--- config.mk ---
export PLATFORM = ihp-sg13g2
export DESIGN_NAME = conv_ctrl
export DESIGN_NICKNAME = d
export VERILOG_FILES = /design/src/rtl/conv_ctrl.sv
export SDC_FILE = /design/constraint.sdc
export NUM_CORES = 1
export LEC_CHECK = 0
export BUFFER_PORTS_ARGS = -buffer_cell sg13g2_buf_1
export CAP_MARGIN = 20
export CORE_MARGIN = 18
export CORE_UTILIZATION = 45
export DETAILED_ROUTE_END_ITERATION = 7
export HOLD_SLACK_MARGIN = 0.03
export PLACE_DENSITY = 0.66
export SYNTH_ARGS = -nofsm -noshare
export SYNTH_HDL_FRONTEND = slang
export SYNTH_SLANG_ARGS = --single-unit
export TNS_END_PERCENT = 50
--- constraint.sdc ---
create_clock -name clk -period 1.6 [get_ports clk]
set_input_delay 0.48 -clock clk [delete_from_list [all_inputs] [get_ports clk]]
set_output_delay 0.48 -clock clk [all_outputs]
set_load 0.02 [all_outputs]
--- src/rtl/conv_ctrl.sv ---
// conv_ctrl: sequencing controller for the 1-D convolution engine.
// Loads an M-word x vector and an N-word filter into external memories,
// then drives the MAC accumulator to produce y[i] = sum_j x[i+j]*f[j]
// for i = 0..M-N, one result per output handshake, then returns to LOAD.
//
// Ports:
//   clk, reset          clock (rising edge), async active-low reset
//   s_valid_x/s_ready_x x input handshake (ready combinational in LOAD)
//   s_valid_f/s_ready_f f input handshake (ready combinational in LOAD)
//   m_valid_y/m_ready_y output handshake (valid registered)
//   wr_en_x, addr_x     x memory write enable / shared read-write address
//   wr_en_f, addr_f     f memory write enable / shared read-write address
//   clear_acc, en_acc   accumulator clear / multiply-accumulate (registered)
module conv_ctrl #(
    parameter int unsigned M = 8,
    parameter int unsigned N = 4
) (
    input  logic                 clk,
    input  logic                 reset,
    input  logic                 s_valid_x,
    output logic                 s_ready_x,
    input  logic                 s_valid_f,
    output logic                 s_ready_f,
    output logic                 m_valid_y,
    input  logic                 m_ready_y,
    output logic                 wr_en_x,
    output logic [$clog2(M)-1:0] addr_x,
    output logic                 wr_en_f,
    output logic [$clog2(N)-1:0] addr_f,
    output logic                 clear_acc,
    output logic                 en_acc
);

    localparam int unsigned AW_X = $clog2(M);
    localparam int unsigned AW_F = $clog2(N);
    localparam int unsigned XCW  = $clog2(M + 1);
    localparam int unsigned FCW  = $clog2(N + 1);
    localparam int unsigned IW   = (M == N) ? 1 : $clog2(M - N + 1);
    localparam int unsigned JW   = AW_F;

    localparam logic [XCW-1:0] X_FULL = XCW'(M);
    localparam logic [FCW-1:0] F_FULL = FCW'(N);
    localparam logic [IW-1:0]  I_LAST = IW'(M - N);
    localparam logic [JW-1:0]  J_LAST = JW'(N - 1);

    localparam logic [1:0] ST_LOAD    = 2'd0;
    localparam logic [1:0] ST_COMPUTE = 2'd1;
    localparam logic [1:0] ST_DRAIN   = 2'd2;
    localparam logic [1:0] ST_OUT     = 2'd3;

    logic [1:0]     r_state;
    logic [XCW-1:0] r_xcnt;
    logic [FCW-1:0] r_fcnt;
    logic [IW-1:0]  r_i;
    logic [JW-1:0]  r_j;
    logic           r_clear_acc;
    logic           r_en_acc;
    logic           r_m_valid_y;

    logic [1:0]     w_state_d;
    logic [XCW-1:0] w_xcnt_d;
    logic [FCW-1:0] w_fcnt_d;
    logic [IW-1:0]  w_i_d;
    logic [JW-1:0]  w_j_d;

    logic w_in_load;
    logic w_x_full;
    logic w_f_full;
    logic w_acc_x;
    logic w_acc_f;

    assign w_in_load = (r_state == ST_LOAD);
    assign w_x_full  = (r_xcnt == X_FULL);
    assign w_f_full  = (r_fcnt == F_FULL);

    // Ready is gated by reset so nothing looks acceptable while held in reset.
    assign s_ready_x = reset & w_in_load & ~w_x_full;
    assign s_ready_f = reset & w_in_load & ~w_f_full;
    assign w_acc_x   = s_valid_x & s_ready_x;
    assign w_acc_f   = s_valid_f & s_ready_f;
    assign wr_en_x   = w_acc_x;
    assign wr_en_f   = w_acc_f;

    always_comb begin
        addr_x = '0;
        addr_f = '0;
        case (r_state)
            ST_LOAD: begin
                addr_x = AW_X'(r_xcnt);
                addr_f = AW_F'(r_fcnt);
            end
            ST_COMPUTE: begin
                // i+j never exceeds M-1, so no wrap in the narrower address.
                addr_x = AW_X'(r_i) + AW_X'(r_j);
                addr_f = AW_F'(r_j);
            end
            default: begin
                addr_x = '0;
                addr_f = '0;
            end
        endcase
    end

    always_comb begin
        w_state_d = r_state;
        w_xcnt_d  = r_xcnt;
        w_fcnt_d  = r_fcnt;
        w_i_d     = r_i;
        w_j_d     = r_j;
        case (r_state)
            ST_LOAD: begin
                if (w_acc_x) w_xcnt_d = r_xcnt + XCW'(1);
                if (w_acc_f) w_fcnt_d = r_fcnt + FCW'(1);
                if (w_x_full && w_f_full) begin
                    w_state_d = ST_COMPUTE;
                    w_i_d     = '0;
                    w_j_d     = '0;
                end
            end
            ST_COMPUTE: begin
                if (r_j == J_LAST) begin
                    w_state_d = ST_DRAIN;
                    w_j_d     = '0;
                end else begin
                    w_j_d = r_j + JW'(1);
                end
            end
            ST_DRAIN: begin
                w_state_d = ST_OUT;
            end
            ST_OUT: begin
                if (m_ready_y) begin
                    if (r_i == I_LAST) begin
                        w_state_d = ST_LOAD;
                        w_xcnt_d  = '0;
                        w_fcnt_d  = '0;
                    end else begin
                        w_state_d = ST_COMPUTE;
                        w_i_d     = r_i + IW'(1);
                        w_j_d     = '0;
                    end
                end
            end
            default: begin
                w_state_d = ST_LOAD;
            end
        endcase
    end

    always_ff @(posedge clk or negedge reset) begin
        if (!reset) begin
            r_state     <= ST_LOAD;
            r_xcnt      <= '0;
            r_fcnt      <= '0;
            r_i         <= '0;
            r_j         <= '0;
            r_clear_acc <= 1'b0;
            r_en_acc    <= 1'b0;
            r_m_valid_y <= 1'b0;
        end else begin
            r_state     <= w_state_d;
            r_xcnt      <= w_xcnt_d;
            r_fcnt      <= w_fcnt_d;
            r_i         <= w_i_d;
            r_j         <= w_j_d;
            // Registered from next state so the outputs come straight off flops.
            r_clear_acc <= (w_state_d == ST_COMPUTE) && (w_j_d == '0);
            r_m_valid_y <= (w_state_d == ST_OUT);
            // Memory read issued this cycle lands next cycle; MAC follows it.
            r_en_acc    <= (r_state == ST_COMPUTE);
        end
    end

    assign clear_acc = r_clear_acc;
    assign en_acc    = r_en_acc;
    assign m_valid_y = r_m_valid_y;

endmodule

* Yosys cells after proc, flatten, opt, wreduce, memory -nomap -nowiden
Cells that the tools add are included.
Storage, ports and cells: bits in registers 17, input port bits 5, output and inout bits 12, word-level logic and storage cells 67
Cells by class: $add $sub $neg 5, eq/ne operators 15, multiplexer cells 24, bitwise operators 7, reduce and logical (&&, ||, !) cells 8
Operators by type and width (number):
- two-way mux 3 bit | 6
- case mux 3 bit (2 select lines) | 3
- two-way mux 2 bit | 7
- two-way mux 4 bit | 3
- AND reduction 4 bit | 3
- inequality test 2 bit (second input constant) | 5
- equality test 2 bit (second input constant) | 4
- case mux 2 bit (4 select lines) | 1
- case mux 4 bit (2 select lines) | 1
- adder 3 x 1 -> 3 bit (second input constant) | 2
- equality test 3 bit (second input constant) | 2
- case mux 2 bit (3 select lines) | 1
- AND 1 bit | 5
- adder 4 x 1 -> 4 bit (second input constant) | 1
- equality test 2 x 1 -> 1 bit (second input constant) | 2
- equality test 4 bit (second input constant) | 1
- logical NOT 2 bit | 2
- case mux 2 bit (2 select lines) | 1
- adder 3 x 2 -> 3 bit | 1
- adder 2 x 1 -> 2 bit (second input constant) | 1
- logical AND 1 bit | 2
- inequality test 2 x 1 -> 1 bit (second input constant) | 1
- NOT 1 bit | 2
- nonzero test 2 bit | 1
- two-way mux 1 bit | 1

* Longest topological paths before layout
Gate-level depths: netlist of run 1.
depth after elaboration 6, mapped depth 6, depth with buffers taken out 5

* Least setup slack after synthesis of run 1
Ideal clock, no wire load.
kind reg2out, start register r_i[0], end output addr_x[2], arrival 775 ps, data required time 1120 ps, path slack 345 ps, cell stages (with the launch flop) 7, buffers on the path 1, cells stage by stage dfrbpq_1 buf_2 a22oi_1 or3_1 a21oi_1 a21oi_1 nor2_1
Between the ends: cells in the longest elaborated chain, start to end 2
Ends and longest elaborated chain:
- start: declaration | line 54 | logic [IW-1:0] r_i;
- start signal: assignment | line 164 | r_i <= w_i_d;
- adder 3 x 2 -> 3 bit | line 94 | addr_x = AW_X'(r_i) + AW_X'(r_j);
- case mux 3 bit (2 select lines) | line 87 | case (r_state)
- end: declaration | line 27 | output logic [$clog2(M)-1:0] addr_x,
No other way between the ends.

* Worst setup path in the final report of run 1
start register r_j[1], end output addr_x[2]
Between the ends: cells in the longest elaborated chain, start to end 2
Ends and longest elaborated chain:
- start: declaration | line 55 | logic [JW-1:0] r_j;
- start signal: assignment | line 165 | r_j <= w_j_d;
- adder 3 x 2 -> 3 bit | line 94
- case mux 3 bit (2 select lines) | line 87
No other way between the ends.

==> out/summary.txt, run 1 <==
Die ar.: 10,300 sq um
Crit end category: primary output
Share of power burned in registers: 0.511
Max-cap violation count: 0
FP Rows: 17
Leakage power: 0.139 uW
Clock power share: 0.089
Worst-path clk slew: 50 ps
Max-fanout violation count: 0
Syn Nets: 129
Total gr overflow: 0
Pins Over Slew Limit: 0
Largest net degree at the start of global routing: 9
H-tree depth: 2
Post-layout nets: 159
Share of layout cells above drive strength 1: 0.0968
Syn. warnings: 1
Netlist cell types: 29
Outcome: finished, final reports clean
Setup TNS: 0 ps
Critical Path AT: 1030 ps
GR Util All Layers: 0.0476
Worst reg-to-reg setup slack: 270 ps
Drt first-iter violations: 49
CP startpoint kind: flop
Die X: 101 um
Port bufs: 16
Final setup fails: 0
Largest cells by area after synthesis: dfrbpq_1 (43%), nor2_1 (6.1%), nand2_1 (4.9%)
P_sw: 619 uW
Antenna cells: 0
R2R cell count: 7
Fmax: 663 MHz
Share of Yosys cell area claimed by the top area cell type: 0.434
CTS tree: done
Post-route ant nets: 0
First-pass GRT wire length: 5.36 mm
Leading area contributor after synthesis: dfrbpq_1
CP endpoint: addr_x[2]
Area growth from synthesis to layout: 10.8%
Commonest non-fill, non-tap cell in the layout: buf_1
Cell internal pwr: 1170 uW
Core Region: 4160 sq um
Power Density: 844 nW/um^2
Fin Hold WS: 351 ps
Worst R2R Start: r_state[0]
Final period util: 0.943
Maximum buffer depth of the clock tree: 2
R2R Path End: r_xcnt[1]
#FFs+latches synth: 17
Crit Path Class: reg2out
Sequential element share of the synthesized area: 0.434
VDD IR max: 5.71 mV
Fin Clk Skew: 1.80 ps
Max Fanout on Critical Path: 6
CP startpoint: r_j[1]
Pin slew with the least headroom to its limit: 300 ps
Root Driver: buf_2
WL/cell: 20.6 um
Fin. Hold Viols: 0
Num CTS Buffers: 5
Post-DP Area: 2050 sq um
Slew margin rel.: 0.881
HP Class: reg2reg
GPL Wtd Cong: 0.468
Starting density of the core: 0.461
Dpl hpwl: 2.55 mm
Comb pwr share: 0.400
Commonest non-fill, non-tap cells in the layout: buf_1 (25), nor2_1 (15), dfrbpq_1 (15), nand2_1 (13), inv_1 (10)
Initial antenna violation count: 0
Cell total after placement: 147
Die Y: 101 um
DRC Markers: 0
Post-CTS setup buffers: 0
Mapped Area: 1920 sq um
Final Util: 0.510
Well tap count: 0
Vias in the first global route: 890
Num ports: 17
Minimum clock period: 1510 ps
Synthesized instance count: 124
Non-Filler Instances: 155
Critical Path RT: 1120 ps
Clock latency on the worst-skew pair: 190 ps
RSZ-0062 raised after global routing: yes
Vias per Instance: 5.86
Post-route cell area: 2120 sq um
Final WL: 3.20 mm
Syn avg cell area: 15.5 sq um
TritonRoute pass-1 iters: 4
Switching Share: 0.345
Clk sinks: 17
Vias: 909
-- worst min-delay path by stage --
stage | to | slack [ps] | startpoint | cells past startpoint
after floorplan | en_acc | 280 | r_state[1] | 1
after global placement | r_fcnt[2] | 330 | r_fcnt[2] | 2
after detailed placement | r_fcnt[2] | 330 | r_fcnt[2] | 2
after CTS | r_fcnt[2] | 350 | r_fcnt[2] | 2
after global routing | r_xcnt[3] | 380 | r_xcnt[3] | 2
final | r_fcnt[2] | 350 | r_fcnt[2] | 2
-- final cells by class --
class                           count  area (sq um)
Fill cell                         232          2040
Multi-Input combinational cell     96           989
Clock buffer                        5          45.4
Timing Repair Buffer               27           200
Clock inverter                      3          16.3
Inverter                            7          38.1
Sequential cell                    17           836
-- cell families (layout without fill, tap and decap cells) --
family | count (synthesis) | after routing | share of synthesized area
simple gates | 63 | 63 | 0.301
flops | 17 | 17 | 0.434
mux | 5 | 5 | 0.0473
xor+xnor | 6 | 6 | 0.0454
compound gates | 22 | 22 | 0.120
buf+inv | 11 | 42 | 0.0520
-- cell usage after synthesis --
cell       n
xnor2_1    4
nor3_2     2
xor2_1     2
nand3_1    2
a221oi_1   3
a22oi_1    2
inv_1      7
nor2_1    16
buf_2      1
nor3_1     3
mux2_1     5
and3_1     1
and2_1     3
nor2b_2    1
nand2b_1   5
dfrbpq_1  17
or2_1      1
o21ai_1    5
nand2_1   13
and4_1     3
or4_1      1
buf_8      1
a21o_1     3
nand4_1    2
or3_1      2
nor2_2     2
buf_4      2
nor2b_1    6
a21oi_1    9
-- critical path, stage by stage (launching register included) --
cell and delay (ps):
dfrbpq_1 260, a22oi_1 110, or3_1 160, a21oi_1 80, a21oi_1 40, nor2_1 60
buf_1 130
-- power groups by stage --
stage	logic, uW	clock network (uW)	registers, uW
6_report	717	160	915
5_1_grt	790	181	936
4_1_cts	711	166	911
3_5_place_dp	705	0	919
3_3_place_gp	700	0	912
2_1_floorplan	570	0	892
-- per-layer routing --
layer	routed length, um	track usage
Metal5	0	0
Metal4	79	0
Metal3	1410	0.0722
Metal2	1710	0.126
-- registers in the layout, indices dropped and copies added (netlist names) --
name / count
r_xcnt: 4
r_fcnt: 3
r_i: 3
r_j: 2
r_state: 2
clear_acc: 1
en_acc: 1
m_valid_y: 1
-- per-stage QoR --
| step | power [uW] | setup slack (ps) |
|---|---|---|
| 2_1_floorplan | 1460 | 345 |
| 5_1_grt | 1910 | -11.7 |
| 4_1_cts | 1790 | 55.8 |
| 3_5_place_dp | 1620 | 131 |
| 6_report | 1790 | 91.6 |
| 3_3_place_gp | 1610 | 169 |
-- timing repair --
action | 4_1_cts | 5_1_grt
setup endpoints to repair | 0 | 5
endpoints found under the hold margin | 0 | 0
resized for setup | 0 | 5
hold buffers | 0 | 0
Note: power is estimated with default switching activity, not from simulation.
==> run 2: changes to the inputs <==
--- a/config.mk
+++ b/config.mk
@@ -7,11 +7,13 @@
 export LEC_CHECK = 0
 export BUFFER_PORTS_ARGS = -buffer_cell sg13g2_buf_1
 export CAP_MARGIN = 20
+export CELL_PAD_IN_SITES_DETAIL_PLACEMENT = 0
+export CELL_PAD_IN_SITES_GLOBAL_PLACEMENT = 2
 export CORE_MARGIN = 18
-export CORE_UTILIZATION = 45
+export CORE_UTILIZATION = 40
 export DETAILED_ROUTE_END_ITERATION = 7
 export HOLD_SLACK_MARGIN = 0.03
-export PLACE_DENSITY = 0.66
+export PLACE_DENSITY_LB_ADDON = 0.1
 export SYNTH_ARGS = -nofsm -noshare
 export SYNTH_HDL_FRONTEND = slang
 export SYNTH_SLANG_ARGS = --single-unit
==> out/summary.txt, run 2 (synthesized netlist as in run 1, its figures left out) <==
H-tree depth: 2
Non-Filler Instances: 156
Total gr overflow: 0
Clk sinks: 17
Biggest regs: r_xcnt: 4 flops, r_fcnt: 3 flops, r_i: 3 flops
Final WL: 3.51 mm
Pin slew with the least headroom to its limit: 238 ps
Post-route ant nets: 0
Antenna cells: 0
Power Density: 845 nW/um^2
Metal4 WL: 92 um
Starting density of the core: 0.411
FP Rows: 18
Fin. Hold Viols: 0
Largest register FFs: 4
WL/cell: 22.5 um
GPL Wtd Cong: 0.486
Leakage power: 0.164 uW
Outcome: finished, final reports clean
Max-cap violation count: 0
First-pass GRT wire length: 5.74 mm
Critical Path RT: 1120 ps
TritonRoute pass-1 iters: 4
Setup TNS: 0 ps
Fin Clk Skew: 10.4 ps
Minimum clock period: 1490 ps
Cell total after placement: 148
VDD IR max: 2.87 mV
Root Driver: buf_2
Final setup fails: 0
Maximum buffer depth of the clock tree: 2
Die ar.: 11,100 sq um
Post-layout nets: 160
Num ports: 17
Worst-path clk slew: 50 ps
CTS tree: done
HP Class: reg2reg
Vias: 924
Well tap count: 0
Vias in the first global route: 918
Register area: 836 sq um
Max Fanout on Critical Path: 6
Final Util: 0.456
Max-fanout violation count: 0
WL Metal2: 1.99 mm
Num CTS Buffers: 5
Crit end category: primary output
Core Region: 4670 sq um
Port bufs: 16
Pins Over Slew Limit: 0
Area growth from synthesis to layout: 11.1%
Largest Register: r_xcnt
Vias per Instance: 5.92
Fillers: 303
Commonest non-fill, non-tap cells in the layout: buf_1 (27), nor2_1 (15), dfrbpq_1 (15), nand2_1 (13), inv_1 (10)
Dpl hpwl: 2.80 mm
Fmax: 672 MHz
Share of layout cells above drive strength 1: 0.0897
Slew margin rel.: 0.905
Routed wl Metal3: 1.43 mm
Die Y: 105 um
Fin Hold WS: 354 ps
RSZ-0062 raised after global routing: no
Critical Path AT: 1010 ps
Area of the multi-input gates: 989 sq um
GR Util All Layers: 0.0481
Clock latency on the worst-skew pair: 190 ps
Commonest non-fill, non-tap cell in the layout: buf_1
Final period util: 0.930
Crit Path Class: reg2out
Die X: 105 um
Largest net degree at the start of global routing: 9
DRC Markers: 0
Initial antenna violation count: 0
CTS hold repair buffers: 0
Drt first-iter violations: 44
CP startpoint kind: flop
Post-CTS setup buffers: 0
-- run 2: changes by cell type in the layout (fill, tap and decap cells not counted) --
cell   previous run  this run
buf_2             7         6
buf_1            25        27
-- run 2: final cells by class --
cell class,count,share of cell area
multi-input cells,96,0.464
flip-flops and latches,17,0.393
repair buffers,28,0.0963
clock buffers,5,0.0213
inverters,7,0.0179
clock inverters,3,0.00767
-- run 2: power by group --
| group | switching [uW] | internal, uW | total, uW |
|---|---|---|---|
| Combinational | 409 | 310 | 719 |
| Clock | 97.4 | 67.6 | 165 |
| Sequential | 122 | 795 | 916 |
-- run 2: per-stage QoR --
stage / total power, uW / setup WS (ps) / cell area, sq um
after floorplan: 1460 / 345 / 1920
after global placement: 1650 / 194 / 2060
after detailed placement: 1640 / 153 / 2060
after CTS: 1810 / 6.12 / 2120
after global routing: 1930 / 1.78 / 2130
final: 1800 / 111 / 2130
-- run 2: timing repair --
action / in CTS / in global routing
endpoints found under the hold margin: 0 / 0
endpoints found under the setup margin: 0 / 5
gates resized for setup: 0 / 3
-- run 2: path summary, 6_finish.rpt --
kind                       startpoint        end  depth (start not counted)  slack, ps
hold / removal              r_xcnt[3]  r_xcnt[3]                          2        350
setup reg to reg           r_state[0]     r_i[0]                          6        290
min in group asynchronous       reset  r_fcnt[0]                          2        650
hold reg to reg             r_xcnt[3]  r_xcnt[3]                          2        350
max in group asynchronous       reset     r_i[0]                          3        540
setup / recovery               r_i[0]  addr_x[2]                          6        110
-- run 2: critical path, cell delays in order, from the launching register on --
cell	delay, ps
dfrbpq_1	250
a22oi_1	110
or3_1	160
a21oi_1	80
a21oi_1	50
nor2_1	60
buf_1	120
-- run 2: metal layers --
layer | vias up | part of all wire | global-route usage
Metal1 | 497 | - | -
Metal2 | 406 | 0.57 | 0.135
Metal3 | 21 | 0.41 | 0.0665
Metal4 | 0 | 0.026 | 0
Metal5 | - | 0 | 0
==> run 3: changes to the inputs <==
==> constraint.sdc (replaced) <==
create_clock -name clk -period 1.6 [get_ports clk]
set_input_delay 0.32 -clock clk [delete_from_list [all_inputs] [get_ports clk]]
set_output_delay 0.32 -clock clk [all_outputs]
set_load 0.02 [all_outputs]
==> out/summary.txt, run 3 (synthesized netlist as in run 1, its figures left out) <==
HP Class: in2reg
Post-CTS setup buffers: 0
Pins Over Slew Limit: 0
Pin slew with the least headroom to its limit: 297 ps
Area growth from synthesis to layout: 9.18%
Post-DP Area: 2030 sq um
Comb pwr share: 0.392
Setup TNS: 0 ps
Fin Hold WS: 315 ps
Crit end category: primary output
Share of power burned in registers: 0.514
Final WL: 3.37 mm
Post-route cell area: 2090 sq um
Clk sinks: 17
Clock power share: 0.094
Well tap count: 0
H-tree depth: 2
DR top layer: Metal4
Maximum buffer depth of the clock tree: 2
Commonest non-fill, non-tap cell in the layout: buf_1
Antenna cells: 0
Leakage power: 0.166 uW
Starting density of the core: 0.411
Max-fanout violation count: 0
Slew margin rel.: 0.881
RSZ-0062 raised after global routing: no
Outcome: finished, final reports clean
Die X: 105 um
Post-CTS resize count: 0
Biggest regs: r_xcnt: 4 flops, r_fcnt: 3 flops, r_i: 3 flops
Switching Share: 0.348
WL Metal2: 1.80 mm
Commonest non-fill, non-tap cells in the layout: buf_1 (23), dfrbpq_1 (17), nor2_1 (16), nand2_1 (13), inv_1 (10)
Root Driver: buf_2
Dpl hpwl: 2.63 mm
Area of the multi-input gates: 985 sq um
Max-cap violation count: 0
First-pass GRT wire length: 5.44 mm
Share of layout cells above drive strength 1: 0.0724
Fmax: 694 MHz
Routed wl Metal3: 1.46 mm
Minimum clock period: 1440 ps
CP startpoint kind: flop
WL/cell: 22.1 um
Final Util: 0.448
Final period util: 0.901
Final setup fails: 0
Fillers: 298
Fin Clk Skew: 4.29 ps
Largest register FFs: 4
Num CTS Buffers: 5
Post-layout nets: 156
Register area: 833 sq um
Num ports: 17
Vias: 918
Max Fanout on Critical Path: 8
Metal4 WL: 113 um
Drt first-iter violations: 61
FP Rows: 18
Largest net degree at the start of global routing: 9
Power Density: 848 nW/um^2
Vias per Instance: 6.04
Vias in the first global route: 878
Crit Path Class: reg2out
GPL Wtd Cong: 0.488
P_sw: 619 uW
Largest Register: r_xcnt
Critical Path RT: 1280 ps
Critical Path AT: 1120 ps
Post-route ant nets: 0
Core Region: 4670 sq um
Total gr overflow: 0
Die ar.: 11,100 sq um
Fin. Hold Viols: 0
Cell internal pwr: 1160 uW
GR Util All Layers: 0.0467
Port bufs: 16
TritonRoute pass-1 iters: 4
CTS tree: done
Worst-path clk slew: 60 ps
Initial antenna violation count: 0
Die Y: 105 um
CTS hold repair buffers: 0
DRC Markers: 0
Clock latency on the worst-skew pair: 190 ps
VDD IR max: 4.23 mV
==> run 3: per-layer routing <==
metal	vias to the layer above	GRT usage
Metal5	-	0
Metal1	490	-
Metal2	403	0.128
Metal4	0	0
Metal3	25	0.0665
==> run 3: power groups by stage <==
| stage | logic [uW] | registers [uW] | clock network [uW] |
|---|---|---|---|
| floorplan | 570 | 892 | 0 |
| global placement | 703 | 924 | 0 |
| detailed placement | 697 | 924 | 0 |
| CTS | 702 | 915 | 173 |
| global route | 785 | 929 | 188 |
| finish | 696 | 913 | 167 |
==> run 3: layout make-up <==
type	instances	share of cell area
clock buffers	5	0.0217
clock inverters	3	0.00780
inverters	7	0.0182
multi-input cells	96	0.471
flip-flops and latches	17	0.398
repair buffers	24	0.0841
==> run 3: final timing paths <==
check                           slack, ps  depth (start not counted)  startpoint        end
max in group asynchronous             610                          3       reset     r_i[1]
worst max-delay path                  160                          4  r_state[1]    wr_en_x
worst min register to register        350                          1   r_xcnt[1]  r_xcnt[1]
worst min-delay path                  310                          2   m_ready_y  m_valid_y
min in group asynchronous             430                          1       reset  r_fcnt[1]
worst max register to register        320                          6  r_state[1]     r_i[0]
==> run 3: critical path, stage by stage (launching register included) <==
cell	delay, ps
dfrbpq_1	250
nor2_1	220
nand2_1	150
nor3_2	150
buf_1	160
==> run 3: metrics by stage <==
step | cells | total power (uW) | worst slack, ps
detailed placement | 144 | 1620 | 334
global placement | 144 | 1630 | 303
floorplan | 124 | 1460 | 471
CTS | 152 | 1790 | 103
finish | 152 | 1780 | 159
global route | 152 | 1900 | 9.29
